**src/rtl/cdbus_rx_deframer_pkg.sv**
```systemverilog
// Shared CDBUS definitions: CRC constants, addressing, header layout and
// the receive deframer state encoding.
package cdbus_pkg;

    localparam logic [15:0] CRC_INIT   = 16'hFFFF;
    localparam logic [15:0] CRC_POLY   = 16'hA001;
    localparam logic [7:0]  BCAST_ADDR = 8'hFF;

    // Byte counter is 9 bits wide so that len + 4 (up to 257) fits.
    localparam int unsigned CNT_W = 32'd9;

    localparam logic [8:0] HDR_SRC  = 9'd0;
    localparam logic [8:0] HDR_DST  = 9'd1;
    localparam logic [8:0] HDR_LEN  = 9'd2;
    localparam logic [8:0] HDR_SIZE = 9'd3;

    typedef enum logic [1:0] {
        ST_WAIT_IDLE = 2'd0,
        ST_IDLE      = 2'd1,
        ST_RECV      = 2'd2,
        ST_CHECK     = 2'd3
    } rx_state_e;

    // A frame is for us if it names us, is broadcast, or we listen to everything.
    function automatic logic dst_accept(input logic [7:0] dst,
                                        input logic [7:0] local_addr,
                                        input logic       promisc);
        return (dst == local_addr) || (dst == BCAST_ADDR) || promisc;
    endfunction

endpackage

```
**src/rtl/cdbus_rx_deframer_if.sv**
```systemverilog
// Byte-stream, buffer-write and status bundle of the CDBUS receive deframer.
// master = UART/host side, slave = deframer.
interface cdbus_rx_deframer_if #(
    parameter int unsigned ADDR_W = 8
);
    logic [7:0]        byte_i;
    logic              byte_valid_i;
    logic              idle_i;
    logic [7:0]        local_addr_i;
    logic              promisc_i;
    logic              buf_free_i;
    logic              wr_en_o;
    logic [ADDR_W-1:0] wr_addr_o;
    logic [7:0]        wr_data_o;
    logic              frame_done_o;
    logic [7:0]        frame_len_o;
    logic              crc_err_o;
    logic              len_err_o;
    logic              ovf_o;

    modport master (
        output byte_i, byte_valid_i, idle_i, local_addr_i, promisc_i, buf_free_i,
        input  wr_en_o, wr_addr_o, wr_data_o, frame_done_o, frame_len_o,
               crc_err_o, len_err_o, ovf_o
    );

    modport slave (
        input  byte_i, byte_valid_i, idle_i, local_addr_i, promisc_i, buf_free_i,
        output wr_en_o, wr_addr_o, wr_data_o, frame_done_o, frame_len_o,
               crc_err_o, len_err_o, ovf_o
    );
endinterface

```
**src/rtl/cdbus_crc16_byte.sv**
```systemverilog
// Combinational CRC16/Modbus update by one byte (reflected, LSB first).
// Shared between the receive deframer and the transmit framer.
module cdbus_crc16_byte
    import cdbus_pkg::*;
(
    input  logic [15:0] crc_in,
    input  logic [7:0]  data_in,
    output logic [15:0] crc_out
);

    logic [15:0] crc_s;

    // Fold the byte in, then eight reflected shift/xor steps.
    always_comb begin
        crc_s = crc_in ^ {8'h00, data_in};
        for (int i = 0; i < 8; i++) begin
            if (crc_s[0]) begin
                crc_s = {1'b0, crc_s[15:1]} ^ CRC_POLY;
            end else begin
                crc_s = {1'b0, crc_s[15:1]};
            end
        end
        crc_out = crc_s;
    end

endmodule

```
**src/rtl/cdbus_rx_deframer.sv**
```systemverilog
// CDBUS receive deframer: assembles src/dst/len/data/crc frames from the
// UART byte stream, filters on destination, checks CRC16/Modbus, writes the
// frame into the RX buffer and reports one status pulse per frame.
module cdbus_rx_deframer
    import cdbus_pkg::*;
#(
    parameter int unsigned MAX_DATA = 253,
    parameter int unsigned ADDR_W   = 8
)(
    input  logic               clk_i,
    input  logic               rst_i,
    cdbus_rx_deframer_if.slave bus
);

    localparam logic [7:0] MAX_LEN = 8'(MAX_DATA);

    rx_state_e         state_r, state_s;
    logic [CNT_W-1:0]  cnt_r, cnt_s;
    logic [7:0]        len_r, len_s;
    logic [15:0]       crc_r, crc_s;
    logic [15:0]       crc_in_s, crc_upd_s;
    logic              start_s;

    logic              wr_en_r, wr_en_s;
    logic [ADDR_W-1:0] wr_addr_r, wr_addr_s;
    logic [7:0]        wr_data_r, wr_data_s;
    logic              done_r, done_s;
    logic [7:0]        frame_len_r, frame_len_s;
    logic              crc_err_r, crc_err_s;
    logic              len_err_r, len_err_s;
    logic              ovf_r, ovf_s;

    // An idle gap is handled before any byte of the same cycle, so the
    // deframer is effectively in IDLE whenever idle_i is high.
    assign start_s = (state_r == ST_IDLE) || bus.idle_i;

    // A frame-start byte folds into a fresh CRC, every later byte into the running one.
    always_comb begin
        if (start_s) begin
            crc_in_s = CRC_INIT;
        end else begin
            crc_in_s = crc_r;
        end
    end

    cdbus_crc16_byte u_crc (
        .crc_in  (crc_in_s),
        .data_in (bus.byte_i),
        .crc_out (crc_upd_s)
    );

    // Next-state, counter, CRC, buffer-write and status decode.
    always_comb begin
        state_s     = state_r;
        cnt_s       = cnt_r;
        len_s       = len_r;
        crc_s       = crc_r;
        wr_en_s     = 1'b0;
        wr_addr_s   = wr_addr_r;
        wr_data_s   = wr_data_r;
        done_s      = 1'b0;
        frame_len_s = frame_len_r;
        crc_err_s   = 1'b0;
        len_err_s   = 1'b0;
        ovf_s       = 1'b0;

        // Verdict on the frame whose last CRC byte arrived last cycle.
        if (state_r == ST_CHECK) begin
            if (crc_r == 16'h0000) begin
                done_s      = 1'b1;
                frame_len_s = len_r;
            end else begin
                crc_err_s = 1'b1;
            end
        end else begin
            done_s = 1'b0;
        end

        // An idle gap inside a frame means it was cut short.
        if ((state_r == ST_RECV) && bus.idle_i) begin
            len_err_s = 1'b1;
        end else begin
            len_err_s = 1'b0;
        end

        if (start_s) begin
            if (bus.byte_valid_i) begin
                if (bus.buf_free_i) begin
                    state_s   = ST_RECV;
                    cnt_s     = HDR_SRC + 9'd1;
                    crc_s     = crc_upd_s;
                    wr_en_s   = 1'b1;
                    wr_addr_s = ADDR_W'(HDR_SRC);
                    wr_data_s = bus.byte_i;
                end else begin
                    ovf_s   = 1'b1;
                    state_s = ST_WAIT_IDLE;
                    crc_s   = CRC_INIT;
                    cnt_s   = 9'd0;
                end
            end else begin
                state_s = ST_IDLE;
                crc_s   = CRC_INIT;
                cnt_s   = 9'd0;
            end
        end else begin
            case (state_r)
                ST_RECV: begin
                    if (bus.byte_valid_i) begin
                        wr_en_s   = 1'b1;
                        wr_addr_s = ADDR_W'(cnt_r);
                        wr_data_s = bus.byte_i;
                        cnt_s     = cnt_r + 9'd1;
                        crc_s     = crc_upd_s;
                        if (cnt_r == HDR_DST) begin
                            if (!dst_accept(bus.byte_i, bus.local_addr_i, bus.promisc_i)) begin
                                state_s = ST_WAIT_IDLE;
                            end else begin
                                state_s = ST_RECV;
                            end
                        end else if (cnt_r == HDR_LEN) begin
                            len_s = bus.byte_i;
                            if (bus.byte_i > MAX_LEN) begin
                                len_err_s = 1'b1;
                                state_s   = ST_WAIT_IDLE;
                            end else begin
                                state_s = ST_RECV;
                            end
                        end else if ((cnt_r >= HDR_SIZE) && (cnt_r == ({1'b0, len_r} + 9'd4))) begin
                            state_s = ST_CHECK;
                        end else begin
                            state_s = ST_RECV;
                        end
                    end else begin
                        state_s = ST_RECV;
                    end
                end
                ST_CHECK: begin
                    state_s = ST_WAIT_IDLE;
                end
                default: begin
                    state_s = state_r;
                end
            endcase
        end
    end

    // State, counters and registered outputs; reset abandons any frame in progress.
    always_ff @(posedge clk_i) begin
        if (rst_i) begin
            state_r     <= ST_WAIT_IDLE;
            cnt_r       <= 9'd0;
            len_r       <= 8'h00;
            crc_r       <= CRC_INIT;
            wr_en_r     <= 1'b0;
            wr_addr_r   <= '0;
            wr_data_r   <= 8'h00;
            done_r      <= 1'b0;
            frame_len_r <= 8'h00;
            crc_err_r   <= 1'b0;
            len_err_r   <= 1'b0;
            ovf_r       <= 1'b0;
        end else begin
            state_r     <= state_s;
            cnt_r       <= cnt_s;
            len_r       <= len_s;
            crc_r       <= crc_s;
            wr_en_r     <= wr_en_s;
            wr_addr_r   <= wr_addr_s;
            wr_data_r   <= wr_data_s;
            done_r      <= done_s;
            frame_len_r <= frame_len_s;
            crc_err_r   <= crc_err_s;
            len_err_r   <= len_err_s;
            ovf_r       <= ovf_s;
        end
    end

    assign bus.wr_en_o      = wr_en_r;
    assign bus.wr_addr_o    = wr_addr_r;
    assign bus.wr_data_o    = wr_data_r;
    assign bus.frame_done_o = done_r;
    assign bus.frame_len_o  = frame_len_r;
    assign bus.crc_err_o    = crc_err_r;
    assign bus.len_err_o    = len_err_r;
    assign bus.ovf_o        = ovf_r;

endmodule

```
**src/flat_wrapper.sv**
```systemverilog
// flat-port wrapper written by rule: the top's interface ports become plain ports
module cdbus_rx_deframer_flat import cdbus_pkg::*;
#(
    parameter int unsigned MAX_DATA = 253,
    parameter int unsigned ADDR_W   = 8
)
  (clk_i, rst_i, bus_byte_i, bus_byte_valid_i, bus_idle_i, bus_local_addr_i, bus_promisc_i, bus_buf_free_i, bus_wr_en_o, bus_wr_addr_o, bus_wr_data_o, bus_frame_done_o, bus_frame_len_o, bus_crc_err_o, bus_len_err_o, bus_ovf_o);
  cdbus_rx_deframer_if #(.ADDR_W(ADDR_W)) bus_i ();
  input  logic clk_i;
  input  logic rst_i;
  input wire logic [$bits(bus_i.byte_i)-1:0] bus_byte_i;
  input wire logic [$bits(bus_i.byte_valid_i)-1:0] bus_byte_valid_i;
  input wire logic [$bits(bus_i.idle_i)-1:0] bus_idle_i;
  input wire logic [$bits(bus_i.local_addr_i)-1:0] bus_local_addr_i;
  input wire logic [$bits(bus_i.promisc_i)-1:0] bus_promisc_i;
  input wire logic [$bits(bus_i.buf_free_i)-1:0] bus_buf_free_i;
  output wire logic [$bits(bus_i.wr_en_o)-1:0] bus_wr_en_o;
  output wire logic [$bits(bus_i.wr_addr_o)-1:0] bus_wr_addr_o;
  output wire logic [$bits(bus_i.wr_data_o)-1:0] bus_wr_data_o;
  output wire logic [$bits(bus_i.frame_done_o)-1:0] bus_frame_done_o;
  output wire logic [$bits(bus_i.frame_len_o)-1:0] bus_frame_len_o;
  output wire logic [$bits(bus_i.crc_err_o)-1:0] bus_crc_err_o;
  output wire logic [$bits(bus_i.len_err_o)-1:0] bus_len_err_o;
  output wire logic [$bits(bus_i.ovf_o)-1:0] bus_ovf_o;
  assign bus_i.byte_i = bus_byte_i;
  assign bus_i.byte_valid_i = bus_byte_valid_i;
  assign bus_i.idle_i = bus_idle_i;
  assign bus_i.local_addr_i = bus_local_addr_i;
  assign bus_i.promisc_i = bus_promisc_i;
  assign bus_i.buf_free_i = bus_buf_free_i;
  assign bus_wr_en_o = bus_i.wr_en_o;
  assign bus_wr_addr_o = bus_i.wr_addr_o;
  assign bus_wr_data_o = bus_i.wr_data_o;
  assign bus_frame_done_o = bus_i.frame_done_o;
  assign bus_frame_len_o = bus_i.frame_len_o;
  assign bus_crc_err_o = bus_i.crc_err_o;
  assign bus_len_err_o = bus_i.len_err_o;
  assign bus_ovf_o = bus_i.ovf_o;
  cdbus_rx_deframer #(.MAX_DATA(MAX_DATA), .ADDR_W(ADDR_W)) u_core (.clk_i(clk_i), .rst_i(rst_i), .bus(bus_i));
endmodule
```
**config.mk**
```make
export PLATFORM = asap7
export DESIGN_NAME = cdbus_rx_deframer_flat
export DESIGN_NICKNAME = d
export VERILOG_FILES = /design/src/rtl/cdbus_rx_deframer_pkg.sv /design/src/rtl/cdbus_rx_deframer_if.sv /design/src/rtl/cdbus_crc16_byte.sv /design/src/rtl/cdbus_rx_deframer.sv /design/src/flat_wrapper.sv
export SDC_FILE = /design/constraint.sdc
export NUM_CORES = 1
export LEC_CHECK = 0
export ABC_AREA = 1
export ABC_CLOCK_PERIOD_IN_PS = 605
export BUFFER_PORTS_ARGS = -buffer_cell BUFx2_ASAP7_75t_R
export CORE_MARGIN = 2
export CORE_UTILIZATION = 30
export CORNER = TC
export DETAILED_ROUTE_END_ITERATION = 12
export GPL_ROUTABILITY_DRIVEN = 1
export PLACE_DENSITY = 0.59
export RECOVER_POWER = 25
export SLEW_MARGIN = 15
export SYNTH_ARGS = -nofsm -noshare
export SYNTH_HDL_FRONTEND = slang
export SYNTH_SLANG_ARGS = --single-unit
```
**constraint.sdc**
```tcl
# times in ps, capacitances in fF
create_clock -name clk_i -period 605 [get_ports clk_i]
set_input_delay 121 -clock clk_i [delete_from_list [all_inputs] [get_ports clk_i]]
set_output_delay 121 -clock clk_i [all_outputs]
set_load 1 [all_outputs]
```
After elaboration in Yosys (flattened, before gate mapping)
Cells that the tools add are included.

Output and inout bits: 29. Flip-flop bits (word level): 64. Logic and storage cells: 109. Input port bits: 22.

Add/sub/neg operators: 2. Eq/ne operators: 11. Order comparisons: 2. Bitwise operators: 13. Reductions and logical operators: 15. Mux-type cells: 54.

Operators by type and width (count): 16-bit 2-to-1 mux (14); 8-bit 2-to-1 mux (10); 9-bit 2-to-1 mux (3); 2-bit NOT with 3-bit output (8); 1-bit 2-to-1 mux (18); 16-bit zero test (1); 2-bit 2-to-1 mux (8); 16-bit by 8-bit bitwise XOR with 16-bit output (1); 8-bit by 3-bit adder with 9-bit output (second input constant) (1); 9-bit by 1-bit adder with 9-bit output (second input constant) (1); 9-bit by 1-bit equality test with 1-bit output (second input constant) (1); 9-bit by 2-bit equality test with 1-bit output (second input constant) (1); 9-bit equality test (1); 9-bit by 2-bit >= comparator with 1-bit output (second input constant) (1); 8-bit equality test (1); 8-bit equality test (second input constant) (1); 8-bit > comparator (second input constant) (1); 2-bit != test (second input constant) (3); 5-bit AND reduction (1); 2-bit equality test (second input constant) (2); 1-bit NOT (4); 2-bit case mux with 2 select lines (1); 2-bit AND reduction (2); 4-bit AND reduction (1); 7 further kinds (11).

Depth between registers and ports, before layout
Gate-level depths: netlist of run 1.

Depth after elaboration: 23. Gate-level depth with buffers: 14. Mapped depth without buffers: 12.

By module
From an unflattened synthesis of run 1, not the netlist that was laid out.

Cell total of the unflattened synthesis: 452. Area, all modules: 55.754 um^2.

Modules (own cells, without submodules): cdbus_rx_deframer (instances 1, area each 49.587 um^2, cells an instance 402, seq. area each 18.662 um^2); cdbus_crc16_byte (instances 1, area each 6.167 um^2, cells an instance 50, seq. area each 0.000 um^2).

Least setup slack after synthesis of run 1
OpenSTA, ideal clock, no wires.

Kind: input to register. From: in bus_idle_i. To: reg u_core.crc_r[0]. Stages: 11. Path buffers: 0. Required time: 583.8 ps. Library setup time: 21.2 ps. Slack: 225.2 ps. Data arrival time: 358.6 ps. Path through: INVx1 -> OAI21x1 -> OAI21x1 -> NAND2x2 -> XOR2x1 -> XOR2x2 -> XOR2x1 -> NOR2x1 -> OAI21x1 -> AOI21x1 -> OAI21x1.

Longest elaborated chain between the ends: 15. Elaborated cells on any way between the ends: 27. Classes of those cells: mux: 14; bitwise: 9; reduce/logical: 4.

Ends and longest elaborated chain: from (decl) (RTL line flat_wrapper.sv:13) `input wire logic [$bits(bus_i.idle_i)-1:0] bus_idle_i;`; 1-bit logical OR * (RTL line cdbus_rx_deframer.sv:35) `assign start_s = (state_r == ST_IDLE) || bus.idle_i;`; 16-bit 2-to-1 mux (RTL line cdbus_rx_deframer.sv:39) `if (start_s) begin`; 16-bit by 8-bit bitwise XOR with 16-bit output (RTL line cdbus_crc16_byte.sv:15) `crc_s = crc_in ^ {8'h00, data_in};`; 16-bit 2-to-1 mux / 2-bit NOT with 3-bit output (equally long branches) (7 in series); 2-bit NOT with 3-bit output (no source line) / 16-bit 2-to-1 mux (equally long branches); 16-bit 2-to-1 mux (RTL line cdbus_crc16_byte.sv:17) `if (crc_s[0]) begin`; 16-bit 2-to-1 mux (on tied branches) (RTL line cdbus_rx_deframer.sv:109, cdbus_rx_deframer.sv:88); 16-bit 2-to-1 mux (on tied branches) (RTL line cdbus_rx_deframer.sv:107, cdbus_rx_deframer.sv:87); 16-bit 2-to-1 mux (RTL line cdbus_rx_deframer.sv:86) `if (start_s) begin`; to (signal assigned) (RTL line cdbus_rx_deframer.sv:167) `crc_r <= crc_s;`; to (decl) (RTL line cdbus_rx_deframer.sv:20) `logic [15:0] crc_r, crc_s;`.

Every way passes the cells marked *; elsewhere a longest branch is shown, timed or not. The select of a mux whose other input is x is not followed. A chain may end at the register's enable or synchronous reset.

Final worst setup path of run 1
From: reg u_core.state_r[0]. To: reg u_core.cnt_r[0].

Longest elaborated chain between the ends: 4. Elaborated cells on any way between the ends: 7. Classes of those cells: eq/ne: 2; mux: 1; reduce/logical: 4.

Ends and longest elaborated chain: from (decl) (RTL line cdbus_rx_deframer.sv:17) `rx_state_e state_r, state_s;`; from (signal assigned) (RTL line cdbus_rx_deframer.sv:164) `state_r <= state_s;`; 2-bit by 1-bit equality test with 1-bit output (RTL line cdbus_rx_deframer.sv:35); 1-bit logical OR (RTL line cdbus_rx_deframer.sv:35); 2-bit nonzero test (no source line); 2-bit AND reduction (no source line); to (signal assigned) (RTL line cdbus_rx_deframer.sv:165) `cnt_r <= cnt_s;`; to (decl) (RTL line cdbus_rx_deframer.sv:18) `logic [CNT_W-1:0] cnt_r, cnt_s;`.

Parallel ways exist; a longest one is shown, timed or not.

==> summary.md, run 1 <==
| Metric | Value |
|---|---|
| Internal Power | around 220 uW |
| Overflow after GRT | 0 |
| RSZ-0062 raised after global routing | no |
| Crit end category | flip-flop |
| DRT Wirelength | roughly 1100 um |
| Clock Skews | roughly 3.9 ps |
| CTS tree | done |
| Final hold violation count | 0 |
| RePlAce Congestion | roughly 0.55 |
| Critical R2R Capture | u_core.cnt_r[0]$_SDFFE_PP0P_ |
| M4 wire len | ~70 um |
| Vias per cell | between 6 and 7 |
| Commonest cells in the synthesized netlist | INVx1 (75), DFFHQNx1 (64), NAND2x1 (44) |
| DRT antenna net count | 0 |
| Hold WC Path Type | flip-flop to flip-flop |
| Via count | roughly 3600 |
| Synth async-reset ratio | 0% |
| Fin. max-slew vios | 0 |
| Syn Nets | roughly 440 |
| Clock root buffer | BUFx4 |
| Switch Pwr | 84.2 uW |
| Sw Ratio | around 28% |
| Syn Area/Cell | between 0.1 and 0.15 um2 |
| DRC viols | 0 |
| Data required time of the worst path | between 600 and 700 ps |
| Hpwl dp | a little under 900 um |
| Reg2reg setup slack | 178 ps |
| Comb pwr share | a little over a fifth |
| DR iter-0 viols | slightly above 100 |
| Startpoint types | flip-flop |
| I/O Buffers | 50 |
| Routed wl M3 | roughly 570 um |
| Status | complete, no violations |
| Synth cell types | 28 |
| Num rows | 48 |
| Max IR drop VDD | ~1.2 mV |
| Top_reg_cell synth | DFFHQNx1 |
| Area leader, netlist | DFFHQNx1 |
| Worst reg2reg path startpoint | u_core.state_r[0]$_SDFFE_PP0P_ |
| Max_cap viols | 0 |
| Synth-to-Final Area Change | 14.0% |
| Total CTS buffers | 9 |
| Initial core utilization | between 30% and 40% |
| CTS Buffer Depth | 2 |
| Pwr dens | 5120 mW/mm2 |
| Slew margin rel. | between 40% and 50% |
| Share of layout cells above drive strength 1 | about 33% |
| Mapped Area | 52.2 um2 |
| Static Leak | approximately 50 nW |
| Die height | 17.2 um |
| WL/cell | between 1.5 and 2 um |
| Pin count of the biggest net entering global routing | 29 |
| Post-CTS Setup Bufs | 0 |
| I/O pin total | 51 |
| Post-synthesis sequential area ratio | a little over a third |
| F_max | roughly 2300 MHz |
| Hold Path Cell Cnt | 1 |
| Diode count | 0 |
| Worst Hold Launch | u_core.cnt_r[3]$_SDFFE_PP0P_ |
| M2 WL | between 400 and 500 um |
| Tmin final | 427 ps |
| Die Wd | 17.2 um |
| Worst-skew pair later-pin latency | 63 ps |
| Post-synthesis simple-gate area fraction | a little under a quarter |
| TNS Setup | 0 ps |
| Clk sinks | 64 |
| Xor/xnor cell area share of the yosys netlist | 10.9% |
| CTS Hold Bufs | 0 |
| Top cells by area, synth | DFFHQNx1 (36%), XOR2x2 (8.0%), NAND2x1 (7.4%), INVx1 (6.3%), NOR2x1 (5.5%) |
| Final setup violation count | 0 |
| Main combinational cell family by area after synthesis | simple AND/OR/NAND/NOR gates |
| Adder-Cell Fraction of Synth Area | 0% |
| Synth top area share | a little over a third |
| Worst Hold End | u_core.cnt_r[3]$_SDFFE_PP0P_ |
| Vias in the first global route | roughly 3400 |
| Crit Path Class | flip-flop to flip-flop |
| Hold WS | 72.1 ps |
| Ys Warns | 1 |
| First-pass GRT wire length | ~1800 um |
| Max Fanout on Critical Path | 17 |
| Critical Path AT | about 480 ps |
| Sequential share of power | 44.9% |
| Count leader, synth | INVx1 |
| Clock Power Share | roughly a third |
| Overall routing resource usage | ~4.7% |
| Reg2reg path depth | 9 |
| H-tree depth | 3 |
| Worst-Margin Slew | 183 ps |
| Core ar. | ~170 um2 |
| Synth Instances | 420 |
| Fin crit share | a little over two thirds |
| Net count, final | roughly 490 |
| Die ar. | 296 um2 |
| Resized cells post-CTS | 0 |
| Compound-Gate Fraction of Synth Area | 20.7% |
| Reg clk slew, reported paths | 21 ps |
| Crit path from | u_core.state_r[0]$_SDFFE_PP0P_ |
| Drt pass-1 iters | 6 |
| FF+latch count, synth | 64 |
-- per-layer routing --
layer / global-route usage (%) / part of all wire [%] / vias up
M5: 1.63 / 4.1 / 0
M7: 0 / 0 / -
M1: - / - / 1455
M6: 0 / 0 / 0
M4: 1.96 / 6.0 / 51
M2: 9.81 / 40 / 1970
M3: 9.41 / 50 / 132
-- per-stage QoR --
stage	worst slack [ps]	power, mW	instance area [um2]	instances	utilization (%)
CTS	186	0.307	59.5	568	35.0
detailed placement	128	0.206	57.5	552	33.8
global placement	134	0.205	57.5	552	33.8
finish	178	0.305	59.5	568	35.0
floorplan	225	0.195	52.2	420	-
global route	157	0.314	59.5	568	35.0
-- logic make-up after synthesis --
kind of cell,Yosys count
AOI/OAI and AO/OA,98
xor gates and xnor gates,35
buffers and inverters,96
DFF,64
and+or+nand+nor,127
-- sequential cells by signal (all words and copies together) (netlist names), 2 cells and up --
| name | count |
|---|---|
| u_core.bus.frame_len_o | 8 |
| u_core.crc_r | 16 |
| u_core.state_r | 2 |
| u_core.bus.wr_addr_o | 8 |
| u_core.len_r | 8 |
| u_core.cnt_r | 9 |
| u_core.bus.wr_data_o | 8 |
-- how the worst max path moves through the flow --
| stage | endpoint | slack (ps) | cells after the start |
|---|---|---|---|
| after floorplan | u_core.crc_r[0]$_SDFFE_PP1P_ | 225 | 11 |
| after global placement | u_core.cnt_r[0]$_SDFFE_PP0P_ | 134 | 9 |
| after detailed placement | u_core.cnt_r[0]$_SDFFE_PP0P_ | 128 | 9 |
| after CTS | u_core.cnt_r[0]$_SDFFE_PP0P_ | 186 | 9 |
| after global routing | u_core.cnt_r[0]$_SDFFE_PP0P_ | 157 | 9 |
| final | u_core.cnt_r[0]$_SDFFE_PP0P_ | 178 | 9 |
-- power groups by stage --
| stage | clock [mW] | sequential, mW | combinational [mW] |
|---|---|---|---|
| 2_1_floorplan | 0 | 0.141 | 0.0537 |
| 3_3_place_gp | 0 | 0.142 | 0.0635 |
| 3_5_place_dp | 0 | 0.142 | 0.0638 |
| 4_1_cts | 0.106 | 0.137 | 0.0640 |
| 5_1_grt | 0.110 | 0.137 | 0.0669 |
| 6_report | 0.104 | 0.137 | 0.0637 |
-- cells in the final DEF, fill, tap and decap left out --
cell type	n
OA211x2	18
OR3x1	6
XOR2x1	4
OA21x2	26
DFFHQNx1	64
NAND3x1	8
NOR2x1	33
AOI211x1	2
AND4x1	4
BUFx4f	1
BUFx4	9
BUFx3	2
AO221x1	5
BUFx2	53
INVx1	76
AND3x1	13
OR5x1	2
INVx3	1
XOR2x2	26
NAND2x1	44
XNOR2x2	5
BUFx10	4
AND5x1	4
INVx2	2
AND2x2	7
OR4x1	2
AO21x1	18
AOI21x1	9
NAND2x2	4
AO32x1	8
OAI21x1	12
-- critical path: stages, from the launching register on --
cell and delay [ps]:
DFFHQNx1 69, INVx1 26, AOI21x1 87, AO21x1 54, INVx2 23, NOR2x1 41, INVx2 44, AO21x1 34
OA21x2 20, NOR2x1 9
-- layout make-up --
class                      count  area [um2]
clock buffer                  16        2.00
timing repair buffer          53        3.89
multi-input combinational    260        28.6
tap                           96        2.80
fill                         837         111
inverter                      79        3.51
sequential                    64        18.7
No activity file was read; power rests on OpenSTA's default activity.
==> run 2, diff against run 1 <==
--- a/config.mk
+++ b/config.mk
@@ -5,15 +5,15 @@
 export SDC_FILE = /design/constraint.sdc
 export NUM_CORES = 1
 export LEC_CHECK = 0
-export ABC_AREA = 1
-export ABC_CLOCK_PERIOD_IN_PS = 605
+export ABC_AREA = 0
+export ABC_CLOCK_PERIOD_IN_PS = 380
 export BUFFER_PORTS_ARGS = -buffer_cell BUFx2_ASAP7_75t_R
 export CORE_MARGIN = 2
 export CORE_UTILIZATION = 30
 export CORNER = TC
 export DETAILED_ROUTE_END_ITERATION = 12
 export GPL_ROUTABILITY_DRIVEN = 1
-export PLACE_DENSITY = 0.59
+export PLACE_DENSITY = 0.6
 export RECOVER_POWER = 25
 export SLEW_MARGIN = 15
 export SYNTH_ARGS = -nofsm -noshare
==> constraint.sdc (replaced) <==
# times in ps, capacitances in fF
create_clock -name clk_i -period 380 [get_ports clk_i]
set_input_delay 76 -clock clk_i [delete_from_list [all_inputs] [get_ports clk_i]]
set_output_delay 76 -clock clk_i [all_outputs]
set_load 1 [all_outputs]
==> summary.md, run 2 <==
| Metric | Value |
|---|---|
| Status | complete, no violations |
| Fin crit share | 86.2% (+16 points) |
| Core ar. | 164 um2 (-3.3%) |
| DR iter-0 viols | 85 (-17%) |
| CTS Buffer Depth | 2 (unchanged) |
| Critical Path AT | 384 ps (-93 ps) |
| Crit Path Class | flip-flop to flip-flop |
| Top cells by area, synth | DFFHQNx1 (37%), XNOR2x2 (9.4%), NAND2x1 (8.4%), OA211x2 (8.2%), OR3x1 (5.7%) |
| Clock Skews | 3.47 ps (-0.401 ps) |
| Highest Signal Layer | M5 |
| Clock Power Share | 32.1% (-2.2 points) |
| Max_cap viols | 0 (unchanged) |
| Fill count | 803 (-4.1%) |
| Fin. max-slew vios | 0 (unchanged) |
| Static Leak | 53.1 nW (+5.6%) |
| CTS Hold Bufs | 0 (unchanged) |
| Routed wl M3 | 541 um (-4.2%) |
| Synth async-reset ratio | 0% (unchanged) |
| Top Registers | u_core.crc_r: 16 flops, u_core.cnt_r: 9 flops |
| Internal Power | 324 uW (+47%) |
| Net count, final | 473 (-3.3%) |
| Diode count | 0 (unchanged) |
| Switch Pwr | 118 uW (+40%) |
| Via count | 3605 (-0.083%) |
| I/O Buffers | 50 (unchanged) |
| Num rows | 47 (-2.1%) |
| Layout Cells excl Fill | 548 (-3.5%) |
| RSZ-0062 raised after global routing | no |
| F_max | 3050 MHz (+30%) |
| Synth top area share | 36.6% (+0.83 points) |
| Mapped Area | 51.0 um2 (-2.3%) |
| Reg clk slew, reported paths | 22 ps (about the same) |
| Pwr dens | 7570 mW/mm2 (+48%) |
| Overall routing resource usage | 5.07% (+0.37 points) |
| Hold WC Path Type | primary input to flip-flop |
| Synth-to-Final Area Change | 14.4% |
| H-tree depth | 3 (unchanged) |
| Vias per cell | 6.58 (+3.6%) |
| Largest Register | u_core.crc_r |
| Hpwl dp | 913 um (+2.0%) |
| Critical path's largest stage delay | 76 ps (-12 ps) |
| Sequential share of power | 48.7% (+3.8 points) |
| FF+latch count, synth | 64 (unchanged) |
| M4 wire len | 93 um (+37%) |
| Final hold violation count | 0 (unchanged) |
| Vias in the first global route | 3381 (-0.030%) |
| Comb pwr share | 19.3% (-1.6 points) |
| Synth cell types | 26 (-7.1%) |
| Max IR drop VDD | 1.68 mV (+35%) |
| Pin count of the biggest net entering global routing | 21 (-28%) |
| Finished Core Util | 35.5% (+0.52 points) |
| Total CTS buffers | 9 (unchanged) |
| DRT Wirelength | 1190 um (+5.6%) |
| Final Cell Area | 58.4 um2 (-1.9%) |
| Post-synthesis sequential area ratio | 36.6% (+0.83 points) |
| Post-CTS Setup Bufs | 0 (unchanged) |
| DRT antenna net count | 0 (unchanged) |
| Startpoint types | flip-flop |
| Worst-Margin Slew | 103 ps (-79.2 ps) |
| Share of layout cells above drive strength 1 | 40.3% (+6.8 points) |
| Placed cell areas | 56.8 um2 (-1.3%) |
| Crit path top cell by count | NAND2x1 |
| Drt pass-1 iters | 4 (-2) |
| Tmin final | 327 ps (-99.5 ps) |
| Slew margin rel. | 67.7% (+25 points) |
| Area leader, netlist | DFFHQNx1 |
| CTS tree | done |
| Sw Ratio | 26.7% (-0.86 points) |
| First-pass GRT wire length | 1810 um (+3.2%) |
| Count leader, synth | DFFHQNx1 |
| WL/cell | 2.17 um (+9.4%) |
| Die ar. | 290 um2 (-1.7%) |
| Overflow after GRT | 0 (unchanged) |
| RePlAce Congestion | 0.556 (+0.52%) |
| Overall Power | 442 uW (+45%) |
| Final setup violation count | 0 (unchanged) |
| Clock root buffer | BUFx4 |
| Initial core utilization | 31.0% (+0.33 points) |
| Cell count after placement | 534 (-3.3%) |
| Crit end category | flip-flop |
| Commonest non-fill, non-tap cells in the layout | DFFHQNx1 (64), INVx1 (51), BUFx2 (50) |
| Commonest cells in the synthesized netlist | DFFHQNx1 (64), INVx1 (51), NAND2x1 (49) |
| Syn Area/Cell | 0.128 um2 (+2.6%) |
| TNS Setup | 0 ps (unchanged) |
| Data required time of the worst path | 437 ps (-218 ps) |
| Max FFs per register | 16 (unchanged) |
| Most common cell after layout, fill and taps aside | DFFHQNx1 |
| Resized cells post-CTS | 0 (unchanged) |
| Worst-skew pair later-pin latency | 63 ps (about the same) |
| Ys Warns | 1 (unchanged) |
| Top_reg_cell synth | DFFHQNx1 |
| Worst path cell trace | INVx2 > OA21x2 > NAND2x1 > BUFx3 > NAND2x1 > NOR3x1 > OR5x1 |
| Syn Nets | 422 (-4.5%) |
| M2 WL | 508 um (+14%) |
| Clk sinks | 64 (unchanged) |
| Synth Instances | 400 (-4.8%) |
| Die height | 17.0 um (-0.87%) |
| DRC viols | 0 (unchanged) |
| Die Wd | 17.0 um (-0.87%) |
| Max Fanout on Critical Path | 19 (+2) |
| I/O pin total | 51 (unchanged) |
| Slowest cell on the critical path | DFFHQNx1 |
## run 2: cell count changes in the layout (fill, tap and decap cells not counted), sizes merged, moves of 18 or more
cell | previous run | this run
INV | 79 | 54
NOR2 | 33 | 5
OA211 | 18 | 36
OR3 | 6 | 33
XNOR2 | 5 | 36
XOR2 | 30 | 12
## run 2: per-layer routing
metal,vias to the layer above,GRT usage (%)
M3,157,9.55
M5,0,1.96
M2,1983,11.7
M6,0,0
M4,38,1.59
M1,1427,-
M7,-,0
## run 2: kinds of logic (layout without fill, tap and decap cells)
group | Yosys count | count (layout) | share of synthesized area [%]
flip-flops | 64 | 64 | 36.6
XOR/XNOR | 48 | 48 | 15.3
buffers and inverters | 72 | 126 | 7.40
AO/OA/AOI/OAI | 69 | 69 | 14.5
AND/OR/NAND/NOR | 146 | 146 | 26.0
adder cells (fa/ha/maj) | 1 | 1 | 0.257
## run 2: final cells by class
type | count | area [um2] | share of cell area (%)
clock buffer | 12 | 1.44 | 2.47
clock inverter | 2 | 0.146 | 0.250
inverter | 52 | 2.29 | 3.92
multi-input combinational | 264 | 28.6 | 49.0
sequential | 64 | 18.7 | 32.0
tap | 94 | 2.74 | 4.69
timing repair buffer | 60 | 4.52 | 7.74
## run 2: power groups by stage
stage          Clock (mW)  Sequential (mW)  Combinational [mW]
2_1_floorplan           0            0.222              0.0686
3_5_place_dp            0            0.223              0.0852
5_1_grt             0.150            0.215              0.0892
6_report            0.142            0.215              0.0852
3_3_place_gp            0            0.223              0.0847
4_1_cts             0.144            0.215              0.0855
## run 2: worst paths after layout
check	start	endpoint	slack (ps)	depth (start not counted)
setup reg to reg	u_core.state_r[1]$_SDFFE_PP0P_	u_core.crc_r[0]$_SDFFE_PP1P_	53	7
hold / removal	bus_byte_valid_i	u_core.bus.ovf_o$_SDFF_PP0_	40	2
hold reg to reg	u_core.bus.wr_addr_o[3]$_SDFFE_PP0P_	u_core.bus.wr_addr_o[3]$_SDFFE_PP0P_	66	2
setup / recovery	u_core.state_r[1]$_SDFFE_PP0P_	u_core.crc_r[0]$_SDFFE_PP1P_	53	7
## run 2: stage by stage
stage | hold WS (ps) | setup slack, ps
final | 39.5 | 52.6
after global placement | 63.8 | 39.7
after global routing | 36.8 | 42.0
after floorplan | 62.1 | 67.0
after detailed placement | 64.8 | 33.5
after CTS | 37.8 | 55.4
## run 2: worst max-delay path, delay by kind of cell (launching register included)
family | cells | cell delay (ps)
AND/OR/NAND/NOR | 4 | 114
flip-flops | 1 | 76
buffers and inverters | 2 | 67
AO/OA/AOI/OAI | 1 | 61
